### src/rtl/bram_seq_pkg.sv
// bram_seq_pkg: shared types and default widths for the block-RAM test sequencer
package bram_seq_pkg;
  localparam int DEF_ADDR_W = 7;
  localparam int DEF_DATA_W = 16;
  localparam int DEF_DEPTH = 128;
  typedef enum logic [1:0] {SCAN = 2'd0, FILL = 2'd1, CHECK = 2'd2} mode_t;
  typedef enum logic [2:0] {ST_IDLE, ST_FILL, ST_READ, ST_DRAIN, ST_DONE} state_t;
endpackage

### src/rtl/bram_seq_ctrl.sv
// bram_seq_ctrl: walks a block RAM once to fill it, checksum it, or check it against a pattern
module bram_seq_ctrl
  import bram_seq_pkg::*;
#(
  parameter int ADDR_W = DEF_ADDR_W,
  parameter int DATA_W = DEF_DATA_W,
  parameter int DEPTH = DEF_DEPTH
) (
  input  logic              clk,
  input  logic              reset,
  input  logic              start,
  input  logic [1:0]        mode,
  input  logic [DATA_W-1:0] pattern,
  input  logic              inc,
  output logic              busy,
  output logic              done,
  output logic [DATA_W-1:0] checksum,
  output logic [ADDR_W:0]   err_cnt,
  output logic [ADDR_W-1:0] first_err_addr,
  output logic              err_flag,
  output logic [ADDR_W-1:0] mem_raddr,
  output logic [ADDR_W-1:0] mem_waddr,
  output logic [DATA_W-1:0] mem_din,
  output logic              mem_we,
  input  logic [DATA_W-1:0] mem_dout
);
  state_t state, state_n;
  logic [ADDR_W-1:0] addr, addr_n, proc_addr;
  logic [DATA_W-1:0] pat_q, pat_n, wr_word, chk_word;
  logic inc_q, inc_n, check_q, load, last, proc;

  assign load = state == ST_IDLE && start;
  assign pat_n = load ? pattern : pat_q;
  assign inc_n = load ? inc : inc_q;
  assign last = addr == ADDR_W'(DEPTH - 1);
  assign proc_addr = addr - 1'b1;
  assign proc = (state == ST_READ && addr != '0) || state == ST_DRAIN;
  assign wr_word = pat_n + (inc_n ? DATA_W'(addr_n) : '0);
  assign chk_word = pat_q + (inc_q ? DATA_W'(proc_addr) : '0);
  assign busy = state == ST_FILL || state == ST_READ || state == ST_DRAIN;
  assign done = state == ST_DONE;
  assign err_flag = err_cnt != '0;

  // next state and address counter; the counter wraps to 0 after the last word
  always_comb begin
    state_n = state;
    addr_n = addr;
    unique case (state)
      ST_IDLE: if (start) begin
        state_n = mode == FILL ? ST_FILL : ST_READ;
        addr_n = '0;
      end
      ST_FILL: begin
        addr_n = addr + 1'b1;
        state_n = last ? ST_DONE : ST_FILL;
      end
      ST_READ: begin
        addr_n = addr + 1'b1;
        state_n = last ? ST_DRAIN : ST_READ;
      end
      ST_DRAIN: state_n = ST_DONE;
      ST_DONE: state_n = ST_IDLE;
      default: state_n = ST_IDLE;
    endcase
  end

  // state, latched operation settings and result accumulators
  always_ff @(posedge clk) begin
    if (reset) begin
      state <= ST_IDLE;
      addr <= '0;
      pat_q <= '0;
      inc_q <= 1'b0;
      check_q <= 1'b0;
      checksum <= '0;
      err_cnt <= '0;
      first_err_addr <= '0;
    end else begin
      state <= state_n;
      addr <= addr_n;
      if (load) begin
        pat_q <= pattern;
        inc_q <= inc;
        check_q <= mode == CHECK;
        checksum <= '0;
        err_cnt <= '0;
        first_err_addr <= '0;
      end else if (proc) begin
        checksum <= checksum + mem_dout;
        if (check_q && mem_dout != chk_word) begin
          err_cnt <= err_cnt + 1'b1;
          if (err_cnt == '0) first_err_addr <= proc_addr;
        end
      end
    end
  end

  // registered memory port driven from the next state so writes never leak outside FILL
  always_ff @(posedge clk) begin
    if (reset) begin
      mem_we <= 1'b0;
      mem_raddr <= '0;
      mem_waddr <= '0;
      mem_din <= '0;
    end else begin
      mem_we <= state_n == ST_FILL;
      if (state_n == ST_FILL) begin
        mem_waddr <= addr_n;
        mem_din <= wr_word;
      end
      if (state_n == ST_READ) mem_raddr <= addr_n;
    end
  end
endmodule
### config.mk
export PLATFORM = ihp-sg13g2
export DESIGN_NAME = bram_seq_ctrl
export DESIGN_NICKNAME = d
export VERILOG_FILES = /design/src/rtl/bram_seq_pkg.sv /design/src/rtl/bram_seq_ctrl.sv
export SDC_FILE = /design/constraint.sdc
export NUM_CORES = 1
export LEC_CHECK = 0
export ABC_AREA = 1
export BUFFER_PORTS_ARGS = -buffer_cell sg13g2_buf_2
export CAP_MARGIN = 10
export CORE_UTILIZATION = 58
export CTS_CLUSTER_DIAMETER = 100
export DETAILED_ROUTE_END_ITERATION = 12
export PLACE_DENSITY = 0.82
export REMOVE_ABC_BUFFERS = 1
export SYNTH_ARGS = -nofsm -noshare
export SYNTH_HDL_FRONTEND = slang
export SYNTH_SLANG_ARGS = --single-unit
### constraint.sdc
create_clock -name clk -period 2.95 [get_ports clk]
set_input_delay 0.59 -clock clk [delete_from_list [all_inputs] [get_ports clk]]
set_output_delay 0.59 -clock clk [all_outputs]
set_load 0.05 [all_outputs]
==> results of run 1 <==
-- power groups by stage --
stage,Clock (mW),Sequential [mW],Combinational [mW]
3_3_place_gp,0,1.83,0.546
3_5_place_dp,0,1.83,0.565
5_1_grt,0.797,1.82,0.630
2_1_floorplan,0,1.92,0.299
4_1_cts,0.751,1.81,0.569
6_report,0.732,1.81,0.570
-- flip-flops by register name, indices dropped and copies added (netlist names), 3 cells and up --
register        count
addr                7
checksum           16
err_cnt             8
first_err_addr      7
mem_din            16
mem_raddr           7
mem_waddr           7
pat_q              16
state               3
-- layout make-up --
class / instances / area share
tie cells: 90 / 0.0534
multi-input cells: 555 / 0.421
flip-flops and latches: 90 / 0.360
repair buffers: 139 / 0.0977
clock inverters: 6 / 0.00267
clock buffers: 17 / 0.0320
inverters: 73 / 0.0332
-- per-stage QoR --
stage,cells,instance area (um2),worst slack (ns),power [mW]
finish,970,12200,0.407,3.12
CTS,970,12200,0.378,3.13
detailed placement,947,11800,0.226,2.40
floorplan,808,10600,-0.536,2.22
global placement,947,11800,0.385,2.37
global route,970,12200,0.0747,3.25
-- critical path, stage by stage (launching register included) --
cell	delay, ns
dfrbpq_1	0.24
nor2_2	0.11
nand3_1	0.14
nand2b_2	0.17
xnor2_1	0.16
nand3_1	0.12
and2_1	0.09
nand2_1	0.05
nand2_2	0.07
nand2_2	0.07
nand4_1	0.25
nor2_1	0.13
xnor2_1	0.09
nor3_1	0.14
nand2_2	0.17
nand2_2	0.07
buf_1	0.17
xor2_1	0.14
nor2_1	0.04
-- routing by layer --
metal,vias to the layer above,share of wire,GRT usage
Metal5,-,0.00025,0
Metal2,2317,0.54,0.267
Metal1,2821,-,-
Metal3,161,0.41,0.143
Metal4,2,0.044,0.00113
-- logic make-up after synthesis --
kind of cell / Yosys count
XOR/XNOR: 66
flip-flops: 90
buffers and inverters: 102
AO/OA/AOI/OAI: 137
other: 1
AND/OR/NAND/NOR: 352
-- cells in the final DEF (no fill, tap or decap), types with 39 or more instances in the layout --
cell      instances
nand2_1         144
buf_2           103
dfrbpq_1         90
tiehi            90
inv_1            76
nor2_1           69
o21ai_1          65
a21oi_1          62
xnor2_1          49
nand3_1          39
-- how the worst max path moves through the flow --
| stage | to | start | slack (ns) |
|---|---|---|---|
| after floorplan | mem_din[15]$_SDFFE_PP0P_ | start | -0.54 |
| after global placement | mem_din[15]$_SDFFE_PP0P_ | start | 0.38 |
| after detailed placement | mem_din[15]$_SDFFE_PP0P_ | start | 0.23 |
| after CTS | err_cnt[0]$_SDFFE_PP0P_ | addr[0]$_SDFF_PP0_ | 0.38 |
| after global routing | err_cnt[0]$_SDFFE_PP0P_ | addr[0]$_SDFF_PP0_ | 0.07 |
| final | err_cnt[0]$_SDFFE_PP0P_ | addr[0]$_SDFF_PP0_ | 0.41 |
==> qor.csv, run 1 <==
metric,value,unit
outcome,finished with violations,
violations,max-fanout violations,
grt_max_degree,17,
cellPowerDensity,255,nW/um2
irDropWorstVdd,0.0121,V
synth_comb_area_leader,simple AND/OR/NAND/NOR gates,
synth_area_leader_cell,dfrbpq_1,
tritoncts,built,
holdCritStartpoint,mem_raddr[2]$_SDFFE_PP0P_,
syn_to_final_growth,19.4,%
p_int,2.37,mW
grt_setup_unrepaired,no,
syn_avg_cell_area,13.7,um2
multiInputGateArea,5150,um2
synth.cell_area,10200,um2
skew,0.00783,ns
p_comb_frac,0.183,
worstMarginPinSlew,0.445,ns
synth_xor_area_frac,0.0935,
insertion_delay,0.34,ns
yosysMostFrequentCell,nand2_1,
vias,5301,
cp_max_fo,8,
critPathKind,flip-flop to flip-flop,
post-route-util,0.719,
cts_hold_buf,0,
reg2reg_slack,0.41,ns
via_per_inst,5.46,
wire_per_inst,20.8,um
register_area,4410,um2
maxSlewHeadroom,0.823,
cts_buffers,17,
postRouteAntennaNets,0,
core,17000,um2
whs_endpoint,mem_raddr[2]$_SDFFE_PP0P_,
die_h,168,um
drt_iter0_drc,333,
chipWidth,168,um
drt-metal2-wl,11.0,mm
nNetsFinal,1004,
synth-seq-cells,90,
clk_pin_slew,0.04,ns
numClockSinks,90,
swShare,0.238,
maxCapViolCount,0,
finalWeightedCongestion,0.502,
num-fill-cells,846,
drtPass1Iterations,4,
synth_cells,748,
r2r_start,addr[0]$_SDFF_PP0_,
clockBufferDepth,2,
drc,0,
yosys-top-cells-count,"144 x nand2_1, 90 x dfrbpq_1, 70 x inv_1, 69 x nor2_1, 65 x o21ai_1",
p_leak,361,nW
synth.top_cell.area_share,0.430,
p_clk_frac,0.235,
slew_violations,0,
wl_metal4,896,um
synth_flop_cell,dfrbpq_1,
worst-r2r-cell-count,18,
grt_pass1_wl,32.7,mm
synth_compound_area_frac,0.124,
worstPathArrival,2.76,ns
p_sw,0.741,mW
cts_setup_buffers,0,
overflow,0,
cts_resized,0,
fin_crit,2.54,ns
antenna_found_initial,0,
dieArea,28200,um2
dp_hpwl,16.7,mm
holdPathStages,2,
worstPathRequired,3.16,ns
fin_crit_sh,0.862,
synthTopCellsByArea,"dfrbpq_1 43%, nand2_1 10%, xnor2_1 6.9%, o21ai_1 5.8%, a21oi_1 5.5%",
worstHoldPathType,flip-flop to flip-flop,
drv_fanout,1,
drive_gt1_frac,0.160,
cts-root-buf,buf_4,
wl_metal3,8.31,mm
final_hold_viol_count,0,
grt_util_all_layers,0.0992,
start_util,0.602,
setup_viol,0,
n_antenna_cell,0,
synthSimpleGateAreaFrac,0.285,
yosys_warnings,1,
worst_hold_slack,0.292,ns
wl,20.2,mm
n_tap_cell,0,
max_freq,393,MHz
grt_pass1_vias,5296,
io-pin-count,103,
seqPwrFrac,0.582,
end_kind,flip-flop,
synth_cell_types,33,
start_kind,flip-flop,
io_buffers,102,
fp-row-count,34,
h-tree-depth,4,
setup-tns-final,0,ns
r2r-end,err_cnt[0]$_SDFFE_PP0P_,
synthMuxAreaShare,0,
yosysSeqAreaShare,0.430,
Note: power is estimated with default switching activity, not from simulation.
==> run 2: changes to the inputs <==
--- a/config.mk
+++ b/config.mk
@@ -5,13 +5,13 @@
 export SDC_FILE = /design/constraint.sdc
 export NUM_CORES = 1
 export LEC_CHECK = 0
-export ABC_AREA = 1
 export BUFFER_PORTS_ARGS = -buffer_cell sg13g2_buf_2
 export CAP_MARGIN = 10
-export CORE_UTILIZATION = 58
+export CORE_UTILIZATION = 59
 export CTS_CLUSTER_DIAMETER = 100
 export DETAILED_ROUTE_END_ITERATION = 12
 export PLACE_DENSITY = 0.82
+export RECOVER_POWER = 50
 export REMOVE_ABC_BUFFERS = 1
 export SYNTH_ARGS = -nofsm -noshare
 export SYNTH_HDL_FRONTEND = slang
==> qor.csv, run 2 <==
metric,value,unit,change
multiInputGateArea,6400,um2,+24%
top_regs,"checksum x16, mem_din x16, pat_q x16",,
num-fill-cells,988,,+17%
start_kind,flip-flop,,
cp_max_fo,8,,unchanged
final_common_cell,buf_1,,
power,3.32,mW,+6.4%
yosys_warnings,1,,unchanged
io_buffers,102,,unchanged
drt_iter0_drc,250,,-25%
via_per_inst,5.67,,+3.7%
synth_flop_cell,dfrbpq_1,,
maxSlewHeadroom,0.832,,+0.00975
clockBufferDepth,2,,unchanged
irDropWorstVdd,0.0209,V,+73%
final_hold_viol_count,0,,unchanged
cellPowerDensity,245,nW/um2,-3.9%
cts_buffers,17,,unchanged
synth-seq-cells,90,,unchanged
max_stage_delay,0.27,ns,+0.02 ns
synthTopCellsByArea,"dfrbpq_1 38%, nor2_1 6.7%, nand2_1 5.8%, xnor2_1 5.6%, a21oi_1 5.2%",,
yosysSeqAreaShare,0.379,,-0.0514
holdCritStartpoint,mem_din[14]$_SDFFE_PP0P_,,
grt_pass1_vias,5686,,+7.4%
worstMarginPinSlew,0.420,ns,-0.0244 ns
layout_common_cells,"109 x buf_1, 107 x nor2_1, 93 x nand2_1, 90 x dfrbpq_1, 90 x tiehi",,
wl_metal4,696,um,-22%
grt_setup_unrepaired,no,,
wire_per_inst,22.0,um,+5.7%
finalWeightedCongestion,0.491,,-2.2%
cts_setup_buffers,0,,unchanged
cts-root-buf,buf_8,,
outcome,finished with violations,,
slew_violations,0,,unchanged
core,19100,um2,+12%
synth.top_cell.area_share,0.379,,-0.0514
io-pin-count,103,,unchanged
yosysMostFrequentCell,nor2_1,,
grt_pass1_wl,35.8,mm,+9.4%
violations,max-fanout violations,,
path_buf_inv,3,,+2
chipWidth,175,um,+4.5%
dp_hpwl,17.7,mm,+6.2%
worstHoldPathType,flip-flop to flip-flop,,
syn_to_final_growth,16.4,%,
vias,5715,,+7.8%
cts_hold_buf,0,,unchanged
max_freq,376,MHz,-4.4%
critPathKind,flip-flop to flip-flop,,
postRouteAntennaNets,0,,unchanged
yosys-top-cells-count,"107 x nor2_1, 93 x nand2_1, 90 x dfrbpq_1, 67 x a21oi_1, 47 x buf_1",,
insertion_delay,0.30,ns,-0.04 ns
clk_pin_slew,0.03,ns,about the same
dieArea,30800,um2,+9.2%
critPathTopFamily,simple AND/OR/NAND/NOR gates,,
n_antenna_cell,0,,unchanged
wl,22.2,mm,+9.8%
end_kind,flip-flop,,
path_cells,buf_8 > or3_1 > a21o_1 > nor3_2 > a21oi_2 > o21ai_1 > nand3_1 > a21oi_2 > mux2_1 > a22oi_1 > and4_1 > buf_1 > buf_1 > or3_1 > a21oi_1,,
drv_fanout,1,,unchanged
drive_gt1_frac,0.0724,,-0.0874
grt_util_all_layers,0.0984,,-0.000817
r2r_start,addr[1]$_SDFF_PP0_,,
worstPathArrival,2.84,ns,+0.08 ns
nNetsFinal,1042,,+3.8%
synth_cells,816,,+9.1%
highest_layer,Metal5,,
wl_metal3,9.73,mm,+17%
crit_start,addr[1]$_SDFF_PP0_,,
cts_resized,0,,unchanged
p_leak,403,nW,+12%
skew,0.00981,ns,+0.00199 ns
start_util,0.610,,+0.00831
die_h,175,um,+4.5%
antenna_found_initial,0,,unchanged
n_tap_cell,0,,unchanged
synth_area_leader_cell,dfrbpq_1,,
tritoncts,built,,
fin_crit_sh,0.902,,+0.0396
grt_max_degree,17,,unchanged
fp-row-count,36,,+5.9%
register_area,4410,um2,unchanged
drc,0,,unchanged
worst_hold_slack,0.294,ns,+0.00198 ns
drt-metal2-wl,11.7,mm,+6.7%
fin_crit,2.66,ns,+0.117 ns
numClockSinks,90,,unchanged
worstPathRequired,3.13,ns,-0.03 ns
h-tree-depth,4,,unchanged
syn_avg_cell_area,14.3,um2,+4.1%
drtPass1Iterations,5,,+1
maxCapViolCount,0,,unchanged
synth_cell_types,36,,+9.1%
slowest_stage,and4_1,,
overflow,0,,unchanged
setup_viol,0,,unchanged
synth.cell_area,11600,um2,+14%
run 2: cell types whose count changed after synthesis, moves of 14 or more:
cell / change
and2_1: +26
buf_1: +24
inv_1: -46
mux2_1: +31
nand2_1: -51
nor2_1: +38
nor3_1: +14
o21ai_1: -21
run 2: logic make-up after synthesis:
logic type             Yosys count  synth area share
AND/OR/NAND/NOR                389             0.294
AO/OA/AOI/OAI                  145             0.124
buffers and inverters           93            0.0700
flip-flops                      90             0.379
XOR/XNOR                        67            0.0836
multiplexers                    31            0.0483
other                            1          0.000624
run 2: where the power goes:
group          total, mW  internal, mW  switching [mW]
clock               1.20         0.817           0.382
sequential          1.73          1.71          0.0268
combinational      0.381         0.140           0.242
total               3.32          2.66           0.650
run 2: cell type report:
cell class,instances,area share
Clock inverter,6,0.00241
Sequential cell,90,0.326
Clock buffer,17,0.0553
Multi-Input combinational cell,632,0.473
Tie cell,90,0.0482
Timing Repair Buffer,148,0.0856
Inverter,25,0.0102
run 2: final timing paths:
check / slack, ns / cells after the start / endpoint
min: 0.29 / 2 / mem_din[14]$_SDFFE_PP0P_
min reg2reg: 0.29 / 2 / mem_din[14]$_SDFFE_PP0P_
max: 0.29 / 15 / err_cnt[2]$_SDFFE_PP0P_
max reg2reg: 0.29 / 15 / err_cnt[2]$_SDFFE_PP0P_
run 2: tightest hold or removal path, cell delays in order (launching register included):
cell,delay (ns)
dfrbpq_1,0.17
nand2_1,0.04
a21oi_1,0.05
run 2: metrics by stage:
stage | setup slack, ns | util | instances | instance area [um2] | TNS [ns]
6_report | 0.290 | 0.710 | 1008 | 13500 | 0
5_1_grt | 0.0415 | 0.710 | 1008 | 13500 | 0
4_1_cts | 0.300 | 0.716 | 1008 | 13700 | 0
3_5_place_dp | 0.129 | 0.675 | 985 | 12900 | 0
3_3_place_gp | 0.224 | 0.675 | 985 | 12900 | 0
2_1_floorplan | -0.285 | - | 837 | 11600 | -1.25
run 2: layer usage:
layer	GRT usage	vias to the layer above
Metal4	0	2
Metal3	0.153	129
Metal1	-	3093
Metal5	0	-
Metal2	0.251	2491
==> run 3: changes to the inputs <==
--- a/config.mk
+++ b/config.mk
@@ -7,10 +7,11 @@
 export LEC_CHECK = 0
 export BUFFER_PORTS_ARGS = -buffer_cell sg13g2_buf_2
 export CAP_MARGIN = 10
+export CORE_ASPECT_RATIO = 0.5
 export CORE_UTILIZATION = 59
 export CTS_CLUSTER_DIAMETER = 100
 export DETAILED_ROUTE_END_ITERATION = 12
-export PLACE_DENSITY = 0.82
+export PLACE_DENSITY = 0.8
 export RECOVER_POWER = 50
 export REMOVE_ABC_BUFFERS = 1
 export SYNTH_ARGS = -nofsm -noshare
==> qor.csv, run 3 (synthesis results as in run 2) <==
metric,value,unit,change
fin_area,13600,um2,+0.28%
post-route-util,0.725,,+0.0149
die_h,134,um,-23%
outcome,finished with violations,,
core,18700,um2,-1.8%
max_stage_delay,0.22,ns,-0.05 ns
postRouteAntennaNets,0,,unchanged
io-pin-count,103,,unchanged
antenna_found_initial,0,,unchanged
dp_hpwl,19.1,mm,+7.8%
fp-row-count,25,,-31%
layout_common_cells,"115 x buf_1, 107 x nor2_1, 93 x nand2_1, 90 x dfrbpq_1, 90 x tiehi",,
crit_start,addr[1]$_SDFF_PP0_,,
final_hold_viol_count,0,,unchanged
critPathKind,flip-flop to flip-flop,,
cpMostUsedCell,buf_1,,
r2r_start,addr[1]$_SDFF_PP0_,,
slowest_stage,dfrbpq_1,,
clockBufferDepth,2,,unchanged
n_antenna_cell,0,,unchanged
grt_util_all_layers,0.102,,+0.00384
overflow,0,,unchanged
drt_iter0_drc,382,,+53%
cts_hold_buf,0,,unchanged
placed_cell_area,12900,um2,+0.17%
skew,0.00581,ns,-0.00400 ns
fin_crit_sh,0.912,,+0.0106
p_leak,382,nW,-5.2%
cts-root-buf,buf_8,,
wl,23.9,mm,+7.6%
grt_max_degree,17,,unchanged
drv_fanout,1,,unchanged
end_kind,flip-flop,,
final.setup.worst_slack,0.259,ns,-0.0313 ns
holdCritStartpoint,mem_din[11]$_SDFFE_PP0P_,,
vias,5862,,+2.6%
detailedPlace.worstSlack,0.191,ns,+0.0620 ns
maxSlewHeadroom,0.843,,+0.0105
cts_buffers,17,,unchanged
cellPowerDensity,245,nW/um2,+0.18%
dieArea,31400,um2,+1.9%
chipWidth,234,um,+33%
top_regs,"checksum x16, mem_din x16, pat_q x16",,
insertion_delay,0.30,ns,about the same
wire_per_inst,23.5,um,+6.9%
worstPathArrival,2.86,ns,+0.02 ns
tritoncts,built,,
violations,max-fanout violations,,
clk_pin_slew,0.03,ns,about the same
numClockSinks,90,,unchanged
nNetsFinal,1049,,+0.67%
slew_violations,0,,unchanged
max_freq,372,MHz,-1.2%
io_buffers,102,,unchanged
power,3.33,mW,+0.46%
via_per_inst,5.78,,+1.9%
grt_pass1_vias,5777,,+1.6%
start_kind,flip-flop,,
finalWeightedCongestion,0.506,,+3.0%
path_cells,buf_1 > buf_1 > nand2b_1 > a21oi_2 > o21ai_1 > a21oi_2 > o21ai_1 > nand3_1 > buf_2 > a21oi_2 > buf_1 > and4_1 > or4_1 > and4_1 > buf_1 > buf_1 > o21ai_1 > a21oi_1,,
cp_max_fo,8,,unchanged
setup_viol,0,,unchanged
drive_gt1_frac,0.0729,,+0.000486
drc,0,,unchanged
grt_setup_unrepaired,no,,
grt_pass1_wl,37.4,mm,+4.7%
maxCapViolCount,0,,unchanged
irDropWorstVdd,0.00662,V,-68%
worstMarginPinSlew,0.394,ns,-0.0263 ns
worstPathRequired,3.12,ns,about the same
h-tree-depth,4,,unchanged
fin_crit,2.69,ns,+0.0313 ns
n_tap_cell,0,,unchanged
final_common_cell,buf_1,,
start_util,0.621,,+0.0110
drtPass1Iterations,4,,-1
worstHoldPathType,flip-flop to flip-flop,,
syn_to_final_growth,16.7,%,
run 3: cell types whose count changed in the layout (fill, tap and decap cells not counted), sizes merged:
cell | previous run | this run
buf | 165 | 172
run 3: timing repair:
item / in CTS / in global routing
endpoints found under the setup margin: 0 / 2
gates resized for setup: 0 / 0
setup buffers: 0 / 2
run 3: critical path: cells and delay by family, from the launching register on:
family          cells  cell delay, ns
simple gates        5            0.63
buf+inv             6            0.90
compound gates      7            0.83
flops               1            0.22
run 3: routing by layer:
metal	routed length, um	vias to the layer above	global-route usage
Metal1	-	3098	-
Metal2	12500	2578	0.265
Metal4	997	3	0.000431
Metal3	10300	183	0.157
Metal5	25	-	0
run 3: layout make-up:
cell class              count  area, um2
multi-input cells         632       6400
fillers                   952       5150
flip-flops and latches     90       4410
repair buffers            155       1200
clock buffers              17        749
tie cells                  90        653
inverters                  25        138
clock inverters             6       32.7
run 3: through the flow:
stage	std cells	TNS (ns)	hold slack [ns]
6_report	1015	0	0.290
4_1_cts	1013	0	0.295
3_3_place_gp	990	0	0.286
3_5_place_dp	990	0	0.287
5_1_grt	1015	0	0.315
2_1_floorplan	837	-1.25	0.286
run 3: worst paths after layout:
| check | endpoint | slack, ns | cells after the start |
|---|---|---|---|
| setup reg to reg | err_cnt[2]$_SDFFE_PP0P_ | 0.26 | 18 |
| hold / removal | mem_din[11]$_SDFFE_PP0P_ | 0.29 | 2 |
| hold reg to reg | mem_din[11]$_SDFFE_PP0P_ | 0.29 | 2 |
| setup / recovery | err_cnt[2]$_SDFFE_PP0P_ | 0.26 | 18 |
run 3: power by group:
part           internal, mW  switching [mW]  total, mW
combinational         0.140           0.251      0.391
clock                 0.817           0.387       1.21
sequential             1.71          0.0263       1.73
